[src/rtl/dac_serial_tx.sv]
// Serial transmitter for a 16-bit SPI-style DAC: captures {cmd, data, 4'b0} on handshake
// and shifts it MSB first on DAC_SYNC/DAC_SCLK/DAC_DIN, with every output driven from a flop.
module dac_serial_tx #(
  parameter int CLK_DIV    = 2,
  parameter int GAP_CYCLES = 4
) (
  input  logic        CLK_50_MAX10,
  input  logic        CPU_RESET,
  input  logic [15:0] SAMPLE_DATA,
  input  logic [3:0]  SAMPLE_CMD,
  input  logic        SAMPLE_VALID,
  output logic        SAMPLE_READY,
  output logic        BUSY,
  output logic        DAC_SYNC,
  output logic        DAC_SCLK,
  output logic        DAC_DIN
);

  localparam int HW = (CLK_DIV > 1) ? $clog2(CLK_DIV) : 1;
  localparam int GW = (GAP_CYCLES > 1) ? $clog2(GAP_CYCLES) : 1;
  localparam logic [HW-1:0] HALF_LAST = HW'(CLK_DIV - 1);
  localparam logic [GW-1:0] GAP_LAST  = GW'(GAP_CYCLES - 1);
  localparam logic [4:0]    BIT_LAST  = 5'd23;

  typedef enum logic [1:0] {IDLE, SHIFT, GAP} state_t;

  state_t          state_q, state_d;
  logic [HW-1:0]   half_q, half_d;
  logic [4:0]      bit_q, bit_d;
  logic [GW-1:0]   gap_q, gap_d;
  logic [23:0]     shreg_q, shreg_d;
  logic            sync_q, sync_d;
  logic            sclk_q, sclk_d;
  logic            din_q, din_d;
  logic            rdy_q, rdy_d;
  logic            handshake;

  assign handshake = SAMPLE_VALID && rdy_q;

  always_comb begin
    state_d = state_q;
    half_d  = half_q;
    bit_d   = bit_q;
    gap_d   = gap_q;
    shreg_d = shreg_q;
    sync_d  = sync_q;
    sclk_d  = sclk_q;
    din_d   = din_q;
    case (state_q)
      IDLE: begin
        if (handshake) begin
          state_d = SHIFT;
          sync_d  = 1'b0;
          sclk_d  = 1'b1;
          // Bit 23 goes straight to DIN; the register holds the remaining 23 bits.
          din_d   = SAMPLE_CMD[3];
          shreg_d = {SAMPLE_CMD[2:0], SAMPLE_DATA, 4'b0000, 1'b0};
          half_d  = '0;
          bit_d   = '0;
        end
      end
      SHIFT: begin
        if (half_q == HALF_LAST) begin
          half_d = '0;
          if (sclk_q) begin
            sclk_d = 1'b0;
          end else if (bit_q == BIT_LAST) begin
            // Rising edge after the 24th fall closes the frame.
            state_d = GAP;
            sync_d  = 1'b1;
            sclk_d  = 1'b1;
            din_d   = 1'b0;
            gap_d   = '0;
            bit_d   = '0;
          end else begin
            sclk_d  = 1'b1;
            din_d   = shreg_q[23];
            shreg_d = {shreg_q[22:0], 1'b0};
            bit_d   = bit_q + 5'd1;
          end
        end else begin
          half_d = half_q + HW'(1);
        end
      end
      GAP: begin
        if (gap_q == GAP_LAST) begin
          state_d = IDLE;
          gap_d   = '0;
        end else begin
          gap_d = gap_q + GW'(1);
        end
      end
      default: state_d = IDLE;
    endcase
    rdy_d = (state_d == IDLE);
  end

  always_ff @(posedge CLK_50_MAX10) begin
    if (CPU_RESET) begin
      state_q <= IDLE;
      half_q  <= '0;
      bit_q   <= '0;
      gap_q   <= '0;
      shreg_q <= '0;
      sync_q  <= 1'b1;
      sclk_q  <= 1'b1;
      din_q   <= 1'b0;
      rdy_q   <= 1'b0;
    end else begin
      state_q <= state_d;
      half_q  <= half_d;
      bit_q   <= bit_d;
      gap_q   <= gap_d;
      shreg_q <= shreg_d;
      sync_q  <= sync_d;
      sclk_q  <= sclk_d;
      din_q   <= din_d;
      rdy_q   <= rdy_d;
    end
  end

  assign SAMPLE_READY = rdy_q;
  assign BUSY         = (state_q != IDLE);
  assign DAC_SYNC     = sync_q;
  assign DAC_SCLK     = sclk_q;
  assign DAC_DIN      = din_q;

endmodule
[config.mk]
export PLATFORM = ihp-sg13g2
export DESIGN_NAME = dac_serial_tx
export DESIGN_NICKNAME = d
export VERILOG_FILES = /design/src/rtl/dac_serial_tx.sv
export SDC_FILE = /design/constraint.sdc
export NUM_CORES = 1
export LEC_CHECK = 0
export BUFFER_PORTS_ARGS = -buffer_cell sg13g2_buf_2
export CAP_MARGIN = 15
export CORE_UTILIZATION = 63
export CTS_BUF_LIST = sg13g2_buf_4
export CTS_CLUSTER_SIZE = 7
export DETAILED_ROUTE_END_ITERATION = 10
export PLACE_DENSITY = 0.88
export SLEW_MARGIN = 20
export SYNTH_ARGS = -nofsm -noshare
export SYNTH_HDL_FRONTEND = slang
export SYNTH_SLANG_ARGS = --single-unit
[constraint.sdc]
create_clock -name CLK_50_MAX10 -period 2.45 [get_ports CLK_50_MAX10]
set_input_delay 0.1225 -clock CLK_50_MAX10 [delete_from_list [all_inputs] [get_ports CLK_50_MAX10]]
set_output_delay 0.1225 -clock CLK_50_MAX10 [all_outputs]
set_load 0.005 [all_outputs]
# Yosys cells after proc, flatten, opt, wreduce, memory -nomap -nowiden
# Index checks and enable logic that the tools add are counted.
# Widths: inputs -> output; s select.
dict set report classes {
  n_reduce_logical 12
  muxes 37
  n_addsub 3
  n_eq_ne 9
}
# cell n
set ops {}
lappend ops {{$mux 24} 4}
lappend ops {{$pmux 24 s2} 1}
lappend ops {{$mux 5} 4}
lappend ops {{$mux 2} 9}
lappend ops {{$mux 1} 12}
lappend ops {{$ne 2x2->1 const B} 5}
lappend ops {{$pmux 5 s2} 1}
lappend ops {{$reduce_and 5->1} 2}
lappend ops {{$pmux 1 s2} 4}
lappend ops {{$reduce_and 4->1} 2}
lappend ops {{$pmux 2 s3} 1}
lappend ops {{$reduce_bool 2->1} 3}
lappend ops {{$add 5x1->5 const B} 1}
lappend ops {{$eq 5x5->1 const B} 1}
lappend ops {{$eq 2x2->1 const B} 2}
lappend ops {{$logic_not 2->1} 2}
lappend ops {{$pmux 2 s2} 1}
lappend ops {{$reduce_and 3->1} 1}
lappend ops {{$add 2x1->2 const B} 1}
lappend ops {{$eq 2x1->1 const B} 1}
lappend ops {{$reduce_and 2->1} 1}
lappend ops {{$add 1x1->1 const B} 1}
lappend ops {{$logic_and 1x1->1} 1}
dict set report totals {
  reg_bits 38
  inputBits 23
  output_inout_bits 5
}

# Logic depth before layout (Yosys ltp)
# Gate-level depths: netlist of the first run.
dict set report logic_depth {
  word_depth 6
  depth_mapped 8
  ltp_nobuf 4
}

# Least setup slack after synthesis of the first run
# Ideal clock, no wire load.
dict set report synth_timing {
  path_kind {register to register}
  start {register state_q[1]}
  end {register shreg_q[10]}
  setup_ps 128
  path_stages_with_launch 8
  arrival_ps 951
  path_slack_ps 1371
  cell_sequence {dfrbpq_1 buf_8 nand2b_1 buf_4 buf_1 mux2_1 nor3_1 nor3_2}
}
dict set report synth_via {
  elab_chain_cells 3
}
# item line
set synth_lines {}
lappend synth_lines {{start, declared} 27} ;# state_t state_q, state_d;
lappend synth_lines {{start signal, assigned} 110} ;# state_q <= state_d;
lappend synth_lines {{$eq 2x1->1 / $logic_not 2->1 (equally long branches)} 49} ;# case (state_q)
lappend synth_lines {{$ne 2x2->1 (no source line) / $reduce_bool 2->1 (equally long branches)} -}
lappend synth_lines {{$reduce_and 5->1 (no source line)} -}
lappend synth_lines {{end signal, assigned} 114} ;# shreg_q <= shreg_d;
lappend synth_lines {{end, declared} 31} ;# logic [23:0] shreg_q, shreg_d;
# Parallel ways exist; a longest one is shown, timed or not.
# A chain may end at the register's enable or synchronous reset.

# Final worst setup path of the first run
dict set report layout_timing {
  start {register state_q[0]}
  end {register shreg_q[20]}
}
# The elaborated chain is that of the path after synthesis.

==> results of run 1 <==
-- report_power, final --
group	total, mW	switching [mW]	internal (mW)
Combinational	0.117	0.0594	0.0574
Clock	0.275	0.132	0.143
Sequential	0.773	0.0115	0.761
Total	1.17	0.203	0.962
-- path summary, 6_finish.rpt --
path / start / cells after the start / slack (ns) / end
max: state_q[0] / 7 / 0.96 / shreg_q[20]
min: CPU_RESET / 2 / 0.04 / gap_q[0]
max reg2reg: state_q[0] / 7 / 0.96 / shreg_q[20]
min reg2reg: shreg_q[19] / 2 / 0.30 / shreg_q[19]
-- stage by stage --
stage	total power [mW]	setup slack, ns
after floorplan	0.8647	1.371
after global placement	0.8920	1.076
after detailed placement	0.8966	1.003
after CTS	1.173	0.9893
final	1.165	0.9597
after global routing	1.210	0.8456
-- worst register-to-register path, delay by kind of cell, from the launching register on --
family	cells	stage delay (ns)
flip-flops	1	0.19
buffers and inverters	3	0.50
AND/OR/NAND/NOR	4	0.67
-- cells by family after synthesis --
| kind of cell | synth area share (%) |
|---|---|
| simple gates | 25.66 |
| compound gates | 10.60 |
| flops | 47.24 |
| buf+inv | 6.204 |
| mux | 10.07 |
| other cells | 0.2121 |
-- final cells by class --
cell class                 instances  area [um2]
tie                               33       239.5
fill                             230        1259
timing repair buffer              46       382.8
inverter                           4       21.77
clock inverter                     7       38.10
sequential                        33        1617
multi-input combinational        145        1586
clock buffer                       9       130.6
-- synth_stat cells --
cell type	n	area, um2
buf_8	3	70.76
nand2b_1	10	90.72
a221oi_1	1	14.52
nand3b_1	5	63.50
or3_1	1	12.70
o21ai_1	8	72.58
nor2_1	7	50.80
a21o_1	2	25.40
dfrbpq_1	33	1617
tiehi	1	7.258
nor3_1	36	326.6
inv_1	4	21.77
or2_1	4	36.29
mux2_1	19	344.7
a21oi_2	1	14.52
nor2b_1	5	45.36
buf_1	5	36.29
a21oi_1	26	235.9
nand2_1	3	21.77
nand3_1	4	36.29
buf_4	2	29.03
and2_1	1	9.072
nor3_2	10	163.3
buf_2	6	54.43
nor4_1	2	21.77
-- registers in the layout (all words and copies together), names as in the netlist, 2 cells and up --
signal and cells:
gap_q 2, shreg_q 19, state_q 2, bit_q 5
-- layer usage --
metal,up-vias,routed length (um)
Metal5,-,0
Metal4,0,268
Metal3,51,2451
Metal2,695,3109
Metal1,852,-
==> reports/metrics.yaml, run 1 <==
htree_levels: 3
vias: 1598
fin_setup_tns_ns: 0
finalNetCount: 295
relSlewSlack_pct: 85.81
die_h_um: 108.7
worst-slew-pin-transition_ns: 0.3558
crit_path_start_kind: "register"
dieArea_um2: 11820
postCtsHoldBufs: 0
post-route-drc-count: 0
outcome: "complete, no violations"
cp_slowest_cell: "nor3_2"
io_buffer_count: 27
path_common_cell: "buf_1"
ys_ff_latch: 33
timing.critical_path.slowest_cell_delay_ns: 0.26
cts_setup_buffers: 0
drt-wirelength-per-cell_um: 21.04
final_area_um2: 4015
yosys.cell_types.count: 25
utilization_pct: 76.13
use_metal4_pct: 0
dp.cells: 261
path_clk_slew_ns: 0.04
grtUsageTotal_pct: 7.320
placed_area_um2: 3847
gp_congestion: 0.4630
grt_pass1_vias: 1627
fin_crit_ns: 1.490
first_iter_violations: 127
min_path_type: "input pin to register"
ys_seq_area_share_pct: 47.24
power.density_nw_per_um2: 290.2
hold_violations: 0
ir_worst_vdd_mv: 2.199
max_freq_mhz: 671.0
ant_nets: 0
required_ns: 2.53
crit_path_end_kind: "register"
crit_type: "register to register"
ctsResizeCount: 0
well_tap_count: 0
final_cell_mix: "nor3_1, dfrbpq_1, tiehi, buf_2, a21oi_1"
critPathArrivalTime_ns: 1.57
grt_start_max_net_pins: 9
finalWirelength_um: 5828
post-route-period-util_pct: 60.83
whs_ns: 0.04002
dr.pass1.iters: 4
start_util_pct: 64.88
crit_buf_inv: 3
syn-cell-area_um2: 3422
rows: 19
cts_tree: "done"
report.final.slew_viol_count: 0
clkSinkCount: 33
diodes: 0
synth_warnings: 1
die_x_um: 108.7
grt_use_metal2_pct: 19.89
drive_gt1_share_pct: 16.97
cp_cell_sequence: "buf_1, nand2b_1, nor3_2, buf_1, buf_1, nor3_1, nor3_1"
cts_made_buffers: 9
vias_per_cell: 5.769
grt.busiest_layer: "Metal2"
drv_fanout: 0
syn_inst: 199
final_common_cell: "nor3_1"
syn_area_per_cell_um2: 17.20
path_max_fanout: 8
drv_cap: 0
setup_viol: 0
grt_pass1_wl_um: 9590
p_leak_nw: 99.46
metal3_usage_pct: 10.65
antenna_found_initial: 0
io_pins: 28
grt_overflow_total: 0
syn_to_final_growth_pct: 17.34
core_um2: 5274
rsz0062_at_grt: "false"
cts_buffer_depth: 2
layout.cells.non_filler: 277
hpwl_um: 4577
clock_latency_ns: 0.22
cts-root-buf: "buf_4"
cp_top_family: "simple AND/OR/NAND/NOR gates"
fin_worst_skew_ns: 0.003890
(Power assumes the default switching activity.)
==> inputs of run 2 (changes only) <==
--- a/config.mk
+++ b/config.mk
@@ -7,11 +7,11 @@
 export LEC_CHECK = 0
 export BUFFER_PORTS_ARGS = -buffer_cell sg13g2_buf_2
 export CAP_MARGIN = 15
-export CORE_UTILIZATION = 63
+export CORE_UTILIZATION = 59
 export CTS_BUF_LIST = sg13g2_buf_4
 export CTS_CLUSTER_SIZE = 7
 export DETAILED_ROUTE_END_ITERATION = 10
-export PLACE_DENSITY = 0.88
+export PLACE_DENSITY = 0.83
 export SLEW_MARGIN = 20
 export SYNTH_ARGS = -nofsm -noshare
 export SYNTH_HDL_FRONTEND = slang
==> constraint.sdc (replaced) <==
create_clock -name CLK_50_MAX10 -period 1.5 [get_ports CLK_50_MAX10]
set_input_delay 0.075 -clock CLK_50_MAX10 [delete_from_list [all_inputs] [get_ports CLK_50_MAX10]]
set_output_delay 0.075 -clock CLK_50_MAX10 [all_outputs]
set_load 0.005 [all_outputs]
==> run 2 against run 1 <==
Effect of this change:
- combinational power increased by 64%
- sequential power increased by 63%
- via count about the same
- routed wire length increased by 1.5%
- fmax increased by 17%
- final area increased by 0.36%
- non-clock buffer count increased by 1
- clock-buffer cell count unchanged
- critical path depth decreased by 1
- setup slack got worse by 0.74 ns
- sequential share of layout area decreased by 0.14 points
- hold slack got worse by 0.020 ns
- largest cell class unchanged
- largest power group unchanged
==> reports/metrics.yaml, run 2 (synthesized netlist as in run 1, its figures left out) <==
cts_buffer_depth: 2
outcome: "complete, no violations"
dr.pass1.iters: 4
gp_congestion: 0.4616
die_h_um: 111.2
place_ws_ns: 0.2530
hpwl_um: 4497
antenna_found_initial: 0
reg_top3: "shreg_q: 19 flops, bit_q: 5 flops"
clock_latency_ns: 0.22
vias_per_cell: 5.745
htree_levels: 3
crit_buf_inv: 2
grt_overflow_total: 0
ir_worst_vdd_mv: 6.273
path_clk_slew_ns: 0.04
regMostFlops: "shreg_q"
start_util_pct: 62.82
grt_start_max_net_pins: 9
crit_type: "register to register"
rsz0062_at_grt: "false"
die_x_um: 111.2
critPathArrivalTime_ns: 1.38
cts_made_buffers: 9
finalWirelength_um: 5915
ctsResizeCount: 0
wl_metal3_um: 2457
vias: 1597
seqPwrFrac_pct: 66.0
final_cell_mix: "nor3_1, dfrbpq_1, tiehi, buf_2, a21oi_1"
grtUsageTotal_pct: 7.056
report.final.slew_viol_count: 0
p_clk_share_pct: 24.0
setup_viol: 0
setup_ws_ns: 0.2246
timing.critical_path.slowest_cell_delay_ns: 0.24
dieArea_um2: 12360
io_pins: 28
io_buffer_count: 27
required_ns: 1.60
relSlewSlack_pct: 86.65
well_tap_count: 0
drv_cap: 0
core_um2: 5447
cp_slowest_cell: "dfrbpq_1"
combPwrFrac_pct: 10.0
diodes: 0
largest_register_ffs: 19
cts_setup_buffers: 0
crit_path_start_kind: "register"
fin_crit_ns: 1.275
wl_metal4_um: 147
min_path_type: "input pin to register"
hold_violations: 0
dp.cells: 262
worst-slew-pin-transition_ns: 0.3348
fin_worst_skew_ns: 0.006103
syn_to_final_growth_pct: 17.76
p_leak_nw: 101.8
routed.top_layer: "Metal4"
drive_gt1_share_pct: 18.35
cp_top_family: "simple AND/OR/NAND/NOR gates"
drv_fanout: 0
grt_pass1_vias: 1612
power.density_nw_per_um2: 474.6
cp_cell_sequence: "nand2b_1, buf_2, buf_1, mux2_1, nor3_1, nor3_1"
cts_tree: "done"
final_common_cell: "nor3_1"
drt-wirelength-per-cell_um: 21.28
finalNetCount: 296
ant_nets: 0
postCtsHoldBufs: 0
swShare_pct: 17.76
wl_metal2_um: 3310
crit_path_end_kind: "register"
layout.cells.non_filler: 278
clkSinkCount: 33
path_max_fanout: 8
p_int_mw: 1.573
post-route-drc-count: 0
post-route-period-util_pct: 85.03
rows: 19
path_common_cell: "nor3_1"
first_iter_violations: 95
grt_pass1_wl_um: 9604
cts-root-buf: "buf_4"
max_freq_mhz: 784.1
finalPower_mw: 1.912
fin_setup_tns_ns: 0
switchingPower_mw: 0.3395
-- run 2: worst paths after layout --
kind	startpoint	to	slack (ns)	cells after the start
setup reg to reg	state_q[0]	shreg_q[17]	0.22	6
setup / recovery	state_q[0]	shreg_q[17]	0.22	6
hold / removal	CPU_RESET	state_q[1]	0.02	2
hold reg to reg	shreg_q[22]	shreg_q[22]	0.30	2
-- run 2: cell type report --
type | instances | area (um2)
flip-flops and latches | 33 | 1617
fillers | 275 | 1417
clock inverters | 7 | 38.10
repair buffers | 47 | 397.4
tie cells | 33 | 239.5
clock buffers | 9 | 130.6
inverters | 4 | 21.77
multi-input cells | 145 | 1586
-- run 2: power groups by stage --
stage / Combinational, mW / Clock (mW) / Sequential (mW)
after floorplan: 0.143 / 0 / 1.27
after global placement: 0.186 / 0 / 1.27
after detailed placement: 0.189 / 0 / 1.28
after CTS: 0.191 / 0.466 / 1.26
after global routing: 0.213 / 0.504 / 1.26
final: 0.192 / 0.459 / 1.26
-- run 2: routing by layer --
layer	vias to the layer above	track usage, %
Metal4	0	0.03890
Metal5	-	0
Metal2	713	18.67
Metal1	850	-
Metal3	34	10.55
-- run 2: through the flow --
stage | hold WS [ns] | utilization, % | cell area [um2]
global placement | 0.2547 | 70.89 | 3861
detailed placement | 0.2506 | 70.89 | 3861
finish | 0.02009 | 73.98 | 4030
global route | 0.01347 | 73.98 | 4030
floorplan | 0.1839 | - | 3654
CTS | 0.01672 | 73.98 | 4030
==> inputs of run 3 (changes only) <==
--- a/config.mk
+++ b/config.mk
@@ -7,11 +7,11 @@
 export LEC_CHECK = 0
 export BUFFER_PORTS_ARGS = -buffer_cell sg13g2_buf_2
 export CAP_MARGIN = 15
-export CORE_UTILIZATION = 59
+export CORE_UTILIZATION = 50
 export CTS_BUF_LIST = sg13g2_buf_4
 export CTS_CLUSTER_SIZE = 7
 export DETAILED_ROUTE_END_ITERATION = 10
-export PLACE_DENSITY = 0.83
+export PLACE_DENSITY = 0.72
 export SLEW_MARGIN = 20
 export SYNTH_ARGS = -nofsm -noshare
 export SYNTH_HDL_FRONTEND = slang
==> run 3 against run 2 <==
Effect of this change:
- register-to-register slack barely moved
- critical path depth did not move
- critical endpoint is now shreg_q[13]
- global-route usage fell by 1.0 points
- final cell count rose by 0.36%
- largest cell class unchanged
- hold slack got worse by 0.0036 ns
- combinational power barely moved
- non-clock buffer count rose by 1
==> reports/metrics.yaml, run 3 (synthesized netlist as in run 1, its figures left out) <==
ant_nets: 0
worst-slew-pin-transition_ns: 0.3452
cp_top_family: "compound AO/OA/AOI/OAI gates"
cts_made_buffers: 9
finalWirelength_um: 5728
hold_violations: 0
drv_cap: 0
required_ns: 1.60
fin_setup_tns_ns: 0
rsz0062_at_grt: "false"
p_int_mw: 1.574
clkSinkCount: 33
drive_gt1_share_pct: 17.92
hpwl_um: 4382
final_area_um2: 4041
core_um2: 6516
post-route-period-util_pct: 84.06
crit_path_start_kind: "register"
grt_overflow_total: 0
start_util_pct: 52.52
htree_levels: 3
relSlewSlack_pct: 86.23
crit_path_end_kind: "register"
ir_worst_vdd_mv: 2.374
io_buffer_count: 27
path_clk_slew_ns: 0.04
r2r-start: "state_q[0]"
dr.pass1.iters: 4
fin_crit_ns: 1.261
path_max_fanout: 8
finalNetCount: 297
min_path_type: "input pin to register"
combPwrFrac_pct: 10.0
cts_setup_buffers: 0
critPathArrivalTime_ns: 1.36
largest_register_ffs: 19
dieArea_um2: 13860
cp_cell_sequence: "buf_1, nand3b_1, a21oi_2, buf_1, a21oi_1, nor3_2"
first_iter_violations: 75
p_clk_share_pct: 23.9
cp_slowest_cell: "a21oi_2"
ctsResizeCount: 0
well_tap_count: 0
die_x_um: 117.7
placed_area_um2: 3872
fin_worst_skew_ns: 0.005031
post-route-drc-count: 0
timing.critical_path.slowest_cell_delay_ns: 0.23
cts-root-buf: "buf_4"
grtUsageTotal_pct: 6.051
cts_tree: "done"
power.density_nw_per_um2: 472.8
rows: 21
die_h_um: 117.7
diodes: 0
max_freq_mhz: 793.1
vias: 1523
regMostFlops: "shreg_q"
antenna_found_initial: 0
cts_buffer_depth: 2
grt_pass1_vias: 1619
crit_buf_inv: 2
p_leak_nw: 168.0
setup_viol: 0
reg_top3: "shreg_q: 19 flops, bit_q: 5 flops"
gp_congestion: 0.4571
swShare_pct: 17.60
report.final.slew_viol_count: 0
min_from: "CPU_RESET"
postCtsHoldBufs: 0
drt-wirelength-per-cell_um: 20.53
final_common_cell: "nor3_1"
syn_to_final_growth_pct: 18.08
worstSetupStartpoint: "state_q[0]"
path_common_cell: "buf_1"
io_pins: 28
clock_latency_ns: 0.22
final_cell_mix: "nor3_1, dfrbpq_1, tiehi, buf_2, a21oi_1"
drv_fanout: 0
fill_cells: 363
switchingPower_mw: 0.3363
seqPwrFrac_pct: 66.0
crit_type: "register to register"
outcome: "complete, no violations"
grt_pass1_wl_um: 9280
grt_start_max_net_pins: 9
vias_per_cell: 5.459
-- run 3: cell count changes in the layout (fill, tap and decap cells not counted) --
cell   before  now
buf_2      31   29
buf_1      16   18
buf_4       9   10
-- run 3: worst paths after layout --
check             cells after the start  slack (ns)           to
hold / removal                        2        0.02   state_q[1]
hold reg to reg                       2        0.30  shreg_q[19]
setup reg to reg                      6        0.24  shreg_q[13]
setup / recovery                      6        0.24  shreg_q[13]
-- run 3: through the flow --
step | cells | utilization [%] | setup WS [ns] | hold WS (ns) | power, mW
after floorplan | 231 | - | 0.4209 | 0.1839 | 1.412
after global placement | 263 | 59.43 | 0.2796 | 0.2470 | 1.462
after detailed placement | 263 | 59.43 | 0.2703 | 0.2487 | 1.465
after CTS | 279 | 62.02 | 0.2592 | 0.01267 | 1.921
after global routing | 279 | 62.02 | 0.1227 | 0.01558 | 1.989
final | 279 | 62.02 | 0.2391 | 0.01650 | 1.910
-- run 3: worst reg2reg max path, stage delays in order (launching register included) --
cell      delay (ns)
dfrbpq_1        0.20
buf_1           0.11
nand3b_1        0.17
a21oi_2         0.23
buf_1           0.21
a21oi_1         0.11
nor3_2          0.10
-- run 3: layout make-up --
class	instances	area, um2	share of cell area [%]
Clock inverter	7	38.10	0.9430
Sequential cell	33	1617	40.01
Clock buffer	9	130.6	3.233
Tie cell	33	239.5	5.927
Inverter	4	21.77	0.5388
Timing Repair Buffer	48	408.2	10.10
Multi-Input combinational cell	145	1586	39.25
-- run 3: power by group through the flow --
stage               clock, mW  combinational [mW]  sequential (mW)
floorplan                   0               0.143             1.27
finish                  0.457               0.191             1.26
global placement            0               0.186             1.28
detailed placement          0               0.189             1.28
CTS                     0.469               0.190             1.26
global route            0.511               0.213             1.26
-- run 3: routing by layer --
metal	share of wire (%)	GRT usage, %	routed length, um
Metal3	42	9.203	2422
Metal2	56	15.85	3224
Metal4	1.4	0	81
Metal5	0	0	0
